[src/rtl/ser2par_gearbox.sv]
// rtl/ser2par_gearbox.sv - serial-to-parallel gearbox packing RATIO beats of DIN_W bits per word
// Optional early word termination (din_last/dout_last/dout_keep) under SER2PAR_LAST_FLUSH_EN.
module ser2par_gearbox #(
  parameter int DIN_W     = 1,
  parameter int RATIO     = 8,
  parameter int LSB_FIRST = 1
) (
  input  logic                     clk,
  input  logic                     rst_n,
  input  logic [DIN_W-1:0]         din,
  input  logic                     din_vld,
  input  logic                     din_rdy,
`ifdef SER2PAR_LAST_FLUSH_EN
  input  logic                     din_last,
  output logic                     dout_last,
  output logic [RATIO-1:0]         dout_keep,
`endif
  output logic [DIN_W*RATIO-1:0]   dout,
  output logic                     dout_vld,
  output logic                     dout_rdy,
  output logic                     busy
);

  localparam int DOUT_W = DIN_W * RATIO;
  localparam int CNT_W  = (RATIO > 1) ? $clog2(RATIO) : 1;
  localparam logic [CNT_W-1:0] CNT_LAST = CNT_W'(RATIO - 1);

  logic [CNT_W-1:0]  cnt;
  logic [CNT_W-1:0]  slot;
  logic [DOUT_W-1:0] asm_q;
  logic [DOUT_W-1:0] merged;
  logic [DOUT_W-1:0] word;
  logic              asm_full;
  logic              wr_en;
  logic              rd_en;
  logic              out_free;
  logic              final_beat;

  assign wr_en    = din_vld & dout_rdy;
  assign rd_en    = dout_vld & din_rdy;
  assign out_free = ~dout_vld | rd_en;
  // The hold stage is the only thing that can stall the input side.
  assign dout_rdy = ~asm_full;
  assign busy     = (cnt != '0) | asm_full | dout_vld;
  assign slot     = (LSB_FIRST != 0) ? cnt : CNT_LAST - cnt;

  always_comb begin
    merged = asm_q;
    for (int s = 0; s < RATIO; s++) begin
      if (CNT_W'(s) == slot) merged[s*DIN_W +: DIN_W] = din;
    end
  end

`ifdef SER2PAR_LAST_FLUSH_EN
  logic [RATIO-1:0] keep_mask;
  logic [RATIO-1:0] asm_keep;
  logic             asm_last;

  // A slot holds a real beat when its beat index is not past the current one.
  always_comb begin
    word      = merged;
    keep_mask = '0;
    for (int s = 0; s < RATIO; s++) begin
      if (CNT_W'((LSB_FIRST != 0) ? s : RATIO - 1 - s) <= cnt) keep_mask[s] = 1'b1;
      else word[s*DIN_W +: DIN_W] = '0;
    end
  end

  assign final_beat = wr_en & ((cnt == CNT_LAST) | din_last);
`else
  assign word       = merged;
  assign final_beat = wr_en & (cnt == CNT_LAST);
`endif

  always_ff @(posedge clk or negedge rst_n) begin
    if (!rst_n) begin
      cnt      <= '0;
      asm_q    <= '0;
      asm_full <= 1'b0;
      dout     <= '0;
      dout_vld <= 1'b0;
`ifdef SER2PAR_LAST_FLUSH_EN
      asm_keep  <= '0;
      asm_last  <= 1'b0;
      dout_keep <= '0;
      dout_last <= 1'b0;
`endif
    end else begin
      if (wr_en) begin
        if (final_beat) cnt <= '0;
        else begin
          cnt   <= cnt + 1'b1;
          asm_q <= merged;
        end
      end

      if (asm_full) begin
        if (out_free) begin
          dout     <= asm_q;
          dout_vld <= 1'b1;
          asm_full <= 1'b0;
`ifdef SER2PAR_LAST_FLUSH_EN
          dout_keep <= asm_keep;
          dout_last <= asm_last;
`endif
        end
      end else if (final_beat) begin
        if (out_free) begin
          dout     <= word;
          dout_vld <= 1'b1;
`ifdef SER2PAR_LAST_FLUSH_EN
          dout_keep <= keep_mask;
          dout_last <= din_last;
`endif
        end else begin
          asm_q    <= word;
          asm_full <= 1'b1;
`ifdef SER2PAR_LAST_FLUSH_EN
          asm_keep <= keep_mask;
          asm_last <= din_last;
`endif
        end
      end else if (rd_en) begin
        dout_vld <= 1'b0;
      end
    end
  end

endmodule

[config.mk]
export PLATFORM = ihp-sg13g2
export DESIGN_NAME = ser2par_gearbox
export DESIGN_NICKNAME = d
export VERILOG_FILES = /design/src/rtl/ser2par_gearbox.sv
export SDC_FILE = /design/constraint.sdc
export NUM_CORES = 1
export LEC_CHECK = 0
export BUFFER_PORTS_ARGS = -buffer_cell sg13g2_buf_2
export CAP_MARGIN = 5
export CORE_UTILIZATION = 31
export CTS_CLUSTER_DIAMETER = 40
export DETAILED_ROUTE_END_ITERATION = 6
export GPL_ROUTABILITY_DRIVEN = 1
export PLACE_DENSITY = 0.5
export SLEW_MARGIN = 20
export SYNTH_ARGS = -nofsm -noshare
export SYNTH_HDL_FRONTEND = slang
export SYNTH_SLANG_ARGS = --single-unit
export TNS_END_PERCENT = 30
[constraint.sdc]
create_clock -name clk -period 1.3 [get_ports clk]
set_clock_uncertainty 0.2 [all_clocks]
set_input_delay 0.13 -clock clk [delete_from_list [all_inputs] [get_ports clk]]
set_output_delay 0.13 -clock clk [all_outputs]
set_load 0.005 [all_outputs]
## Word level (Yosys, flattened, before mapping)

Index checks and enable logic that the tools add are counted.

- Add/subtract/negate cells: 1
- Equality and inequality tests: 8
- Muxes and demuxes: 25
- Bitwise gates (word level): 8
- Reduce and logical (&&, ||, !) cells: 5

Operators with widths:

| operator | count |
|---|---|
| $mux W8 | 9 |
| $mux W1 | 15 |
| $eq A3 B3 Y1 const A | 4 |
| $eq A2 B3 Y1 const A | 2 |
| $reduce_bool A3 Y1 | 2 |
| $add A3 B1 Y3 const B | 1 |
| $and A1 B1 Y1 | 3 |
| $eq A1 B3 Y1 const A | 1 |
| $eq A3 B3 Y1 const B | 1 |
| $logic_not A3 Y1 | 1 |
| $mux W3 | 1 |
| $or A1 B1 Y1 | 3 |
| $not A1 Y1 | 2 |
| $reduce_and A2 Y1 | 1 |
| $reduce_bool A2 Y1 | 1 |

- Bits in registers: 21
- Input port bits: 5
- Output and inout bits: 11
- Logic and storage cells: 52

## Depth between registers and ports, before layout

Gate-level depths: netlist (run 1).

- Depth in word-level cells: 8
- Depth in mapped cells: 6

## Worst setup path before layout (run 1)

No wires, ideal clock.

- Path type: flip-flop to flip-flop
- From: register cnt[1]
- To: register dout[2]
- Setup time: 0.122 ns
- Data arrival time: 0.765 ns
- Path slack: 0.213 ns
- Cell stages (with the launch flop): 6
- Period minus slack after synthesis: 1.087 ns
- Path through: dfrbpq_1 buf_8 inv_1 nor4_1 mux2_1 mux2_1

- Word-level cells in the longest chain between the ends: 5

RTL lines:

| what | RTL line | text |
|---|---|---|
| from (decl) | 28 | `logic [CNT_W-1:0] cnt;` |
| from (signal assigned) | 92 | `cnt <= cnt + 1'b1;` |
| $eq A2 B3 Y1 | 50 | `if (CNT_W'(s) == slot) merged[s*DIN_W +: DIN_W] = din;` |
| $mux W1 | 50 |  |
| $mux W8 | 108 | `if (out_free) begin` |
| $mux W8 | 107 | `end else if (final_beat) begin` |
| $mux W8 | 97 | `if (asm_full) begin` |
| to (signal assigned) | 99 | `dout <= asm_q;` |
| to (signal assigned) | 109 | `dout <= word;` |
| to (decl) | 18 | `output logic [DIN_W*RATIO-1:0] dout,` |

Several ways; a longest one is shown, not always the timed one. The select of a mux whose other input is x is not followed.
A chain may end at the register's enable or synchronous reset.

## Final worst setup path (run 1)

- From: register asm_full
- To: output port busy

- Word-level cells in the longest chain between the ends: 2

RTL lines:

| what | RTL line | text |
|---|---|---|
| from (decl) | 33 | `logic asm_full;` |
| from (signal assigned) | 79 | `asm_full <= 1'b0;` |
| from (signal assigned) | 101 | `asm_full <= 1'b0;` |
| from (signal assigned) | 117 | `asm_full <= 1'b1;` |
| $or A1 B1 Y1 (2 in series) | 44 | `assign busy = (cnt != '0) \| asm_full \| dout_vld;` |
| to (decl) | 21 | `output logic busy` |

No other way between the ends.

==> results.yml, run 1 <==
cts:
  clock_path_buffers: 2
  clk_latency_ns: 0.19
  cts.sink_count: 21
  library_cell_used_as_clock_root_buffer: "sg13g2_buf_4"
  cts_htree_levels: 2
  clkSlewWorstSetupHoldPaths_ns: 0.04
  cts-buffers-inserted: 5
  cts_tree: "done"
sta:
  layout_setup_ws_ns: 0.0988
  worst_tran_pin_value_ns: 0.242
  rsz0062_at_grt: "no"
  fanout_violations: 0
  hold_violations: 0
  slew_headroom_pct: 90.3
  setup_tns_ns: 0
  final.period_utilization_pct: 92.4
  final_period_minus_worst_setup_slack_ns: 1.20
  max_freq_ghz: 0.832
  finalMaxSlewViolations: 0
  setup_viol_count_final: 0
critical_path:
  crit_path_max_fanout: 6
  setup.worst_path.start_class: "register"
  crit_path_cell_trace: "nor4_1, nand2b_1, buf_2"
  worst_setup_path_end_kind: "primary output"
  slowest_cell_delay_on_critical_path_ns: 0.26
  critPathRequiredTime_ns: 0.97
  criticalPathCategory: "reg -> out"
  arrival_worst_endpoint_ns: 0.87
  critical-path-slowest-cell: "sg13g2_nor4_1"
synth:
  synthesis.instances: 88
  netlist_area_um2: 1890
  yosysWarnings: 1
  synth_flop_cell: "sg13g2_dfrbpq_1"
  synth.yosys.seq_area_share_pct: 54.5
  synthDominantAreaCellType: "sg13g2_dfrbpq_1"
  synthesis.area_per_instance_um2: 21.5
  synth_top_area_share_pct: 54.5
  synth_nets: 93
  ys_seq_elements: 21
  synth_cell_types: 20
  synthTopCellsByArea: "sg13g2_dfrbpq_1, sg13g2_mux2_1, sg13g2_nand2_1"
run_status:
  run_status: "finished clean"
cells_and_area:
  antenna-diode-count: 0
  drive_gt1_share_pct: 21.0
  area_overhead_vs_synth_pct: 14.5
  final_design_area_no_fill_um2: 2160
  num-nets-final: 123
die:
  die_outline_height_um: 113
  design.core.area_um2: 5880
  io_pins: 16
  die_area_um2: 12800
  fp-row-count: 20
  start_util_pct: 32.1
  taps: 0
  die_wd_um: 113
route:
  route.antenna.remaining_nets: 0
  drc: 0
  wirelength_per_cell_um: 23.5
  drtPass1Iterations: 3
  vias_per_cell: 5.75
  first_iter_violations: 38
  routed_wirelength_mm: 2.79
  vias: 684
pwr:
  ir_worst_vdd_v: 0.00839
  sequential_cell_fraction_of_total_power_pct: 59.0
  comb_power_share_pct: 28.8
  internal_portion_of_total_power_mw: 1.88
  report.power.total_mw: 2.41
  switching_share_pct: 22.0
  p_per_area_nw_per_um2: 1110
  power_frac_clock_pct: 12.2
  cellLeakagePower_nw: 243
  total_switching_power_mw: 0.531
place:
  gpl.final_weighted_congestion: 0.478
  placed_area_um2: 2020
  port-buffer-count: 15
  detailedPlace.worstSlack_ns: 0.0820
  dpl.hpwl_mm: 2.17
grt:
  first_global_vias: 764
  grt_first_pass_wirelength_mm: 4.77
  globalRouteTotalUtil_pct: 3.53
  grt_antenna_before_repair: 0
  residual_overflow_from_global_routing: 0
  grt_start_max_net_pins: 9
worst_hold_path:
  hold_class: "in -> reg"
run:
  maxCapViolations: 0
[synth_stat cells (2+ instances only)]
master           instances
sg13g2_buf_1             2
sg13g2_nor4_1            2
sg13g2_nand2_1           7
sg13g2_inv_1             3
sg13g2_buf_8             2
sg13g2_mux2_1           24
sg13g2_nor2_1            5
sg13g2_dfrbpq_1         21
sg13g2_nand2b_1          3
sg13g2_nand3_1           3
sg13g2_nor2b_1           3
sg13g2_nor3_1            4
sg13g2_xnor2_1           2
[layer usage]
metal   vias to the layer above  routed length [µm]  GRT usage (%)
Metal2                      303                1370           8.10
Metal3                        3                1420           6.22
Metal4                        0                   6              0
Metal1                      378                   -              -
Metal5                        -                   0              0
[registers in the layout, indices dropped and copies added, names as in the netlist]
name / flops
dout: 8
asm_full: 1
asm_q: 8
dout_vld: 1
cnt: 3
[cell usage in the layout, fill, tap and decap left out, types with 2 or more instances in the layout]
master and count:
sg13g2_nor2b_1 3, sg13g2_nand2_1 7, sg13g2_buf_1 10, sg13g2_nor2_1 5, sg13g2_dlygate4sd3_1 3, sg13g2_nor3_1 4, sg13g2_mux2_1 24, sg13g2_dfrbpq_1 19
sg13g2_buf_4 5, sg13g2_nor4_1 2, sg13g2_nand3_1 3, sg13g2_inv_1 6, sg13g2_buf_2 15, sg13g2_dfrbpq_2 2, sg13g2_xnor2_1 2, sg13g2_nand2b_1 3
[critical path, delay by kind of cell, from the launching register on]
kind,cells,cell delay (ns)
simple gates,2,0.36
flops,1,0.23
buf+inv,1,0.09
[power by group through the flow]
stage               Sequential (mW)  Combinational (mW)  Clock [mW]
finish                         1.42               0.695       0.295
global route                   1.46               0.781       0.337
CTS                            1.42               0.711       0.304
detailed placement             1.44               0.695           0
global placement               1.43               0.704           0
floorplan                      1.38               0.570           0
[through the flow]
| step | hold slack [ns] | util (%) | instances |
|---|---|---|---|
| after global routing | 0.0133 | 36.8 | 119 |
| final | 0.00854 | 36.8 | 119 |
| after global placement | 0.0973 | 34.4 | 108 |
| after detailed placement | 0.109 | 34.4 | 108 |
| after floorplan | 0.0270 | - | 88 |
| after CTS | 0.00368 | 36.7 | 119 |
[kinds of logic after synthesis]
logic type	Yosys count	synth area share [%]
multiplexers	24	23.1
XOR/XNOR	3	2.31
flip-flops	21	54.5
buffers and inverters	8	4.90
AND/OR/NAND/NOR	32	15.3
[area by class of cell]
cell class | count | area, µm²
fillers | 376 | 3720
multi-input cells | 59 | 767
flip-flops and latches | 21 | 1030
clock buffers | 5 | 72.6
clock inverters | 3 | 16.3
repair buffers | 28 | 258
inverters | 3 | 16.3
[final timing paths]
kind	from	slack, ns	cells after the start	to
max in group asynchronous	rst_n	0.33	3	asm_full
min in group asynchronous	rst_n	0.33	2	asm_q[0]
worst max-delay path	asm_full	0.1	3	busy
worst max register to register	cnt[2]	0.13	5	dout[6]
worst min-delay path	din_vld	0.009	4	asm_full
worst min register to register	dout[4]	0.12	1	dout[4]
[what timing repair did]
| action | CTS | global route |
|---|---|---|
| gates resized for setup | 0 | 2 |
| endpoints found under the hold margin | 7 | 0 |
| setup buffers | 0 | 0 |
| setup endpoints to repair | 0 | 3 |
| hold buffers | 3 | 0 |
(Power assumes the default switching activity.)
==> inputs of run 2 (changes only) <==
- SETUP_SLACK_MARGIN: not set -> 0.2
==> run 2 against run 1 <==
Effect of this change:
- the run now ends with hold timing unresolved
- sequential cell count did not move
- setup slack improved by 0.074 ns
- clock-buffer cell count did not move
- die area did not move
- global-route usage rose by 0.15 points
- core utilization rose by 2.1 points
- total power rose by 5.7%
- maximum frequency rose by 6.6%
- largest power group unchanged
==> results.yml, run 2 (same netlist as run 1, synthesis figures left out) <==
cts:
  cts_tree: "done"
  clk_latency_ns: 0.19
  clkSlewWorstSetupHoldPaths_ns: 0.04
  clock_path_buffers: 2
  cts-buffers-inserted: 5
  cts.sink_count: 21
  cts_htree_levels: 2
  library_cell_used_as_clock_root_buffer: "sg13g2_buf_4"
  ctsHoldBuffers: 1
place:
  placed_area_um2: 2020
  port-buffer-count: 15
  dpl.hpwl_mm: 2.17
  gpl.final_weighted_congestion: 0.478
die:
  io_pins: 16
  taps: 0
  design.core.area_um2: 5880
  die_outline_height_um: 113
  die_wd_um: 113
  die_area_um2: 12800
  start_util_pct: 32.1
  fp-row-count: 20
critical_path:
  arrival_worst_endpoint_ns: 1.01
  r2r_cell_count: 4
  crit_path_cell_trace: "nor4_2, buf_1, mux2_1, mux2_1"
  setup.worst_path.start_class: "register"
  crit_top_cell: "sg13g2_mux2_1"
  worst_setup_path_end_kind: "register"
  criticalPathCategory: "reg -> reg"
  slowest_cell_delay_on_critical_path_ns: 0.23
  critical-path-slowest-cell: "sg13g2_dfrbpq_2"
  critPathRequiredTime_ns: 1.18
  crit_path_max_fanout: 6
pwr:
  report.power.total_mw: 2.55
  switching_share_pct: 22.9
  power_frac_clock_pct: 11.7
  sequential_cell_fraction_of_total_power_pct: 55.9
  total_switching_power_mw: 0.583
  internal_portion_of_total_power_mw: 1.97
  p_per_area_nw_per_um2: 1110
  ir_worst_vdd_v: 0.0107
  cellLeakagePower_nw: 237
  comb_power_share_pct: 32.4
route:
  metal3_wirelength_mm: 1.49
  metal4_length_um: 0
  drt-metal2-wl_mm: 1.49
  vias: 711
  routed_wirelength_mm: 2.98
  drc: 0
  route.antenna.remaining_nets: 0
  first_iter_violations: 31
  wirelength_per_cell_um: 23.3
  vias_per_cell: 5.55
  drtPass1Iterations: 3
cells_and_area:
  num-nets-final: 132
  final_common_cell: "sg13g2_mux2_1"
  drive_gt1_share_pct: 27.3
  nFillCells: 368
  multiInputGateArea_um2: 807
  final_cell_mix: "sg13g2_mux2_1, sg13g2_buf_1, sg13g2_dfrbpq_1"
  reg_top3: "asm_q x8, dout x8, cnt x3"
  area_overhead_vs_synth_pct: 21.1
  antenna-diode-count: 0
  final_design_area_no_fill_um2: 2290
  seqCellArea_um2: 1040
sta:
  final_period_minus_worst_setup_slack_ns: 1.13
  worst_tran_pin_value_ns: 0.169
  rsz0062_at_grt: "yes"
  finalHoldWorstSlack_ns: -0.0308
  finalMaxSlewViolations: 0
  setup_viol_count_final: 0
  hold_violations: 1
  final.period_utilization_pct: 86.7
  slew_headroom_pct: 93.3
  max_freq_ghz: 0.887
  fanout_violations: 0
  setup_tns_ns: 0
run:
  maxCapViolations: 0
run_status:
  run_status: "finished with violations"
  failing_checks: "hold timing"
grt:
  first_global_vias: 796
  residual_overflow_from_global_routing: 0
  grt_start_max_net_pins: 9
  globalRouteTotalUtil_pct: 3.68
  grt_antenna_before_repair: 0
  grt_first_pass_wirelength_mm: 4.93
worst_hold_path:
  whs_path_depth: 3
  hold_class: "in -> reg"
[run 2: cell count changes in the layout (fill, tap and decap cells not counted), sizes merged]
cell         delta
dlygate4sd3     -2
buf            +11
[run 2: what timing repair did]
action                                 4_1_cts  5_1_grt
pin swaps                                    4        0
setup endpoints to repair                   16       17
resized for setup                           10        2
setup buffers                               10        1
endpoints found under the hold margin        6        1
[run 2: through the flow]
step / utilization (%) / std cells / worst slack (ns)
after floorplan: - / 88 / 0.213
after global placement: 34.4 / 108 / 0.0984
after detailed placement: 34.4 / 108 / 0.0820
after CTS: 38.6 / 127 / 0.183
after global routing: 38.9 / 128 / 0.121
final: 38.9 / 128 / 0.173
[run 2: layer usage]
layer,global-route usage [%],part of all wire [%]
Metal2,8.71,50
Metal3,6.27,50
Metal5,0,0
Metal4,0,0
[run 2: cell type report]
type                    instances  share of cell area, %
clock buffers                   5                   3.17
multi-input cells              59                   35.3
flip-flops and latches         21                   45.3
repair buffers                 37                   14.8
inverters                       3                  0.714
clock inverters                 3                  0.714
[run 2: final timing paths]
kind	startpoint	slack, ns	endpoint
setup / recovery	asm_full	0.17	dout[0]
max in group asynchronous	rst_n	0.33	asm_full
hold / removal	din_rdy	-0.03	asm_full
setup reg to reg	asm_full	0.17	dout[0]
min in group asynchronous	rst_n	0.33	asm_q[0]
hold reg to reg	dout[4]	0.12	dout[4]
[run 2: critical path, delay by kind of cell, from the launching register on]
kind,cells,cell delay (ns)
AND/OR/NAND/NOR,1,0.19
buffers and inverters,1,0.12
flip-flops,1,0.23
multiplexers,2,0.28
[run 2: power by group through the flow]
stage               Sequential [mW]  Clock, mW  Combinational, mW
floorplan                      1.38          0              0.570
global placement               1.43          0              0.704
detailed placement             1.44          0              0.695
CTS                            1.43      0.304              0.814
global route                   1.46      0.338              0.916
finish                         1.42      0.298              0.826
==> inputs of run 3 (changes only) <==
- CELL_PAD_IN_SITES_DETAIL_PLACEMENT: not set -> 1
- CELL_PAD_IN_SITES_GLOBAL_PLACEMENT: not set -> 1
- GPL_ROUTABILITY_DRIVEN: 1 -> 0
- PLACE_DENSITY: 0.5 -> 0.58
- SKIP_LAST_GASP: not set -> 1
==> run 3 against run 2 <==
Effect of this change:
- via count up 2.1%
- the flow still finishes with violations (hold timing)
- critical path depth increased by 1
- core utilization up 0.96 points
- clock-buffer cell count unchanged
- critical path type unchanged
- routed wire length up 7.8%
==> results.yml, run 3 (same netlist as run 1, synthesis figures left out) <==
sta:
  max_freq_ghz: 0.881
  layout_setup_ws_ns: 0.165
  worst_tran_pin_value_ns: 0.210
  finalHoldWorstSlack_ns: -0.00459
  final.period_utilization_pct: 87.3
  final_period_minus_worst_setup_slack_ns: 1.14
  finalMaxSlewViolations: 0
  slew_headroom_pct: 91.6
  setup_tns_ns: 0
  setup_viol_count_final: 0
  fanout_violations: 0
  rsz0062_at_grt: "yes"
  hold_violations: 1
worst_hold_path:
  hold_class: "in -> reg"
  whs_path_depth: 3
critical_path:
  arrival_worst_endpoint_ns: 1.01
  crit_path_max_fanout: 6
  worst_setup_path_end_kind: "register"
  critPathRequiredTime_ns: 1.17
  r2r_cell_count: 5
  criticalPathCategory: "reg -> reg"
  setup.worst_path.start_class: "register"
die:
  die_area_um2: 12800
  die_outline_height_um: 113
  die_wd_um: 113
  start_util_pct: 32.1
  taps: 0
  io_pins: 16
  fp-row-count: 20
  design.core.area_um2: 5880
pwr:
  cellLeakagePower_nw: 221
  p_per_area_nw_per_um2: 1100
  report.power.total_mw: 2.57
  ir_worst_vdd_v: 0.00459
cts:
  library_cell_used_as_clock_root_buffer: "sg13g2_buf_4"
  clkSlewWorstSetupHoldPaths_ns: 0.04
  cts_htree_levels: 2
  clk_latency_ns: 0.19
  cts-buffers-inserted: 5
  ctsHoldBuffers: 2
  cts.sink_count: 21
  clock_path_buffers: 2
  cts_tree: "done"
place:
  port-buffer-count: 15
  dpl.hpwl_mm: 2.30
  inst_count_dp: 107
  placed_area_um2: 2020
  detailedPlace.worstSlack_ns: 0.0900
route:
  metal3_wirelength_mm: 1.51
  wirelength_per_cell_um: 24.7
  vias: 726
  vias_per_cell: 5.58
  first_iter_violations: 54
  routed_wirelength_mm: 3.21
  drt-metal2-wl_mm: 1.68
  route.antenna.remaining_nets: 0
  drc: 0
  metal4_length_um: 26
  drtPass1Iterations: 2
run_status:
  failing_checks: "hold timing"
  run_status: "finished with violations"
grt:
  first_global_vias: 800
  grt_antenna_before_repair: 0
  grt_first_pass_wirelength_mm: 4.98
  globalRouteTotalUtil_pct: 3.68
  residual_overflow_from_global_routing: 0
  grt_start_max_net_pins: 9
cells_and_area:
  area_overhead_vs_synth_pct: 24.1
  reg_top3: "asm_q x8, dout x8, cnt x3"
  num-nets-final: 134
  drive_gt1_share_pct: 32.3
  final_cell_mix: "sg13g2_mux2_1, sg13g2_dfrbpq_1, sg13g2_buf_2, sg13g2_buf_1, sg13g2_nand2_1"
  final_cells: 130
  final_design_area_no_fill_um2: 2340
  antenna-diode-count: 0
  final_util_pct: 39.9
  final_common_cell: "sg13g2_mux2_1"
run:
  maxCapViolations: 0
run 3: what timing repair did:
action	in CTS	in global routing
pin swaps	2	3
hold endpoints to repair	10	1
setup buffers	8	5
endpoints found under the setup margin	16	17
gates cloned	0	0
resized for setup	10	8
run 3: final timing paths:
check	start	endpoint	slack, ns
worst max-delay path	asm_full	asm_q[3]	0.16
worst min-delay path	din_rdy	asm_full	-0.005
worst max register to register	asm_full	asm_q[3]	0.16
worst min register to register	cnt[2]	cnt[2]	0.12
max in group asynchronous	rst_n	dout[3]	0.28
min in group asynchronous	rst_n	dout_vld	0.33
run 3: power by group:
group          internal (mW)  switching (mW)
clock                  0.149           0.149
sequential              1.30           0.121
combinational          0.533           0.324
total                   1.98           0.595
run 3: area by class of cell:
cell class,count,area [µm²]
Clock buffer,5,72.6
Multi-Input combinational cell,59,831
Inverter,3,16.3
Clock inverter,3,16.3
Timing Repair Buffer,39,372
Fill cell,411,3530
Sequential cell,21,1040
run 3: worst max-delay path, cell delays in order (launching register included):
cell	delay, ns
sg13g2_dfrbpq_2	0.21
sg13g2_nor2b_2	0.10
sg13g2_nand3_1	0.18
sg13g2_buf_1	0.12
sg13g2_nor2_2	0.05
sg13g2_mux2_1	0.15
run 3: routing by layer:
layer	share of wire, %	vias to the layer above	track usage (%)
Metal1	-	397	-
Metal2	52	325	8.59
Metal3	47	4	6.36
Metal4	0.81	0	0
Metal5	0	-	0
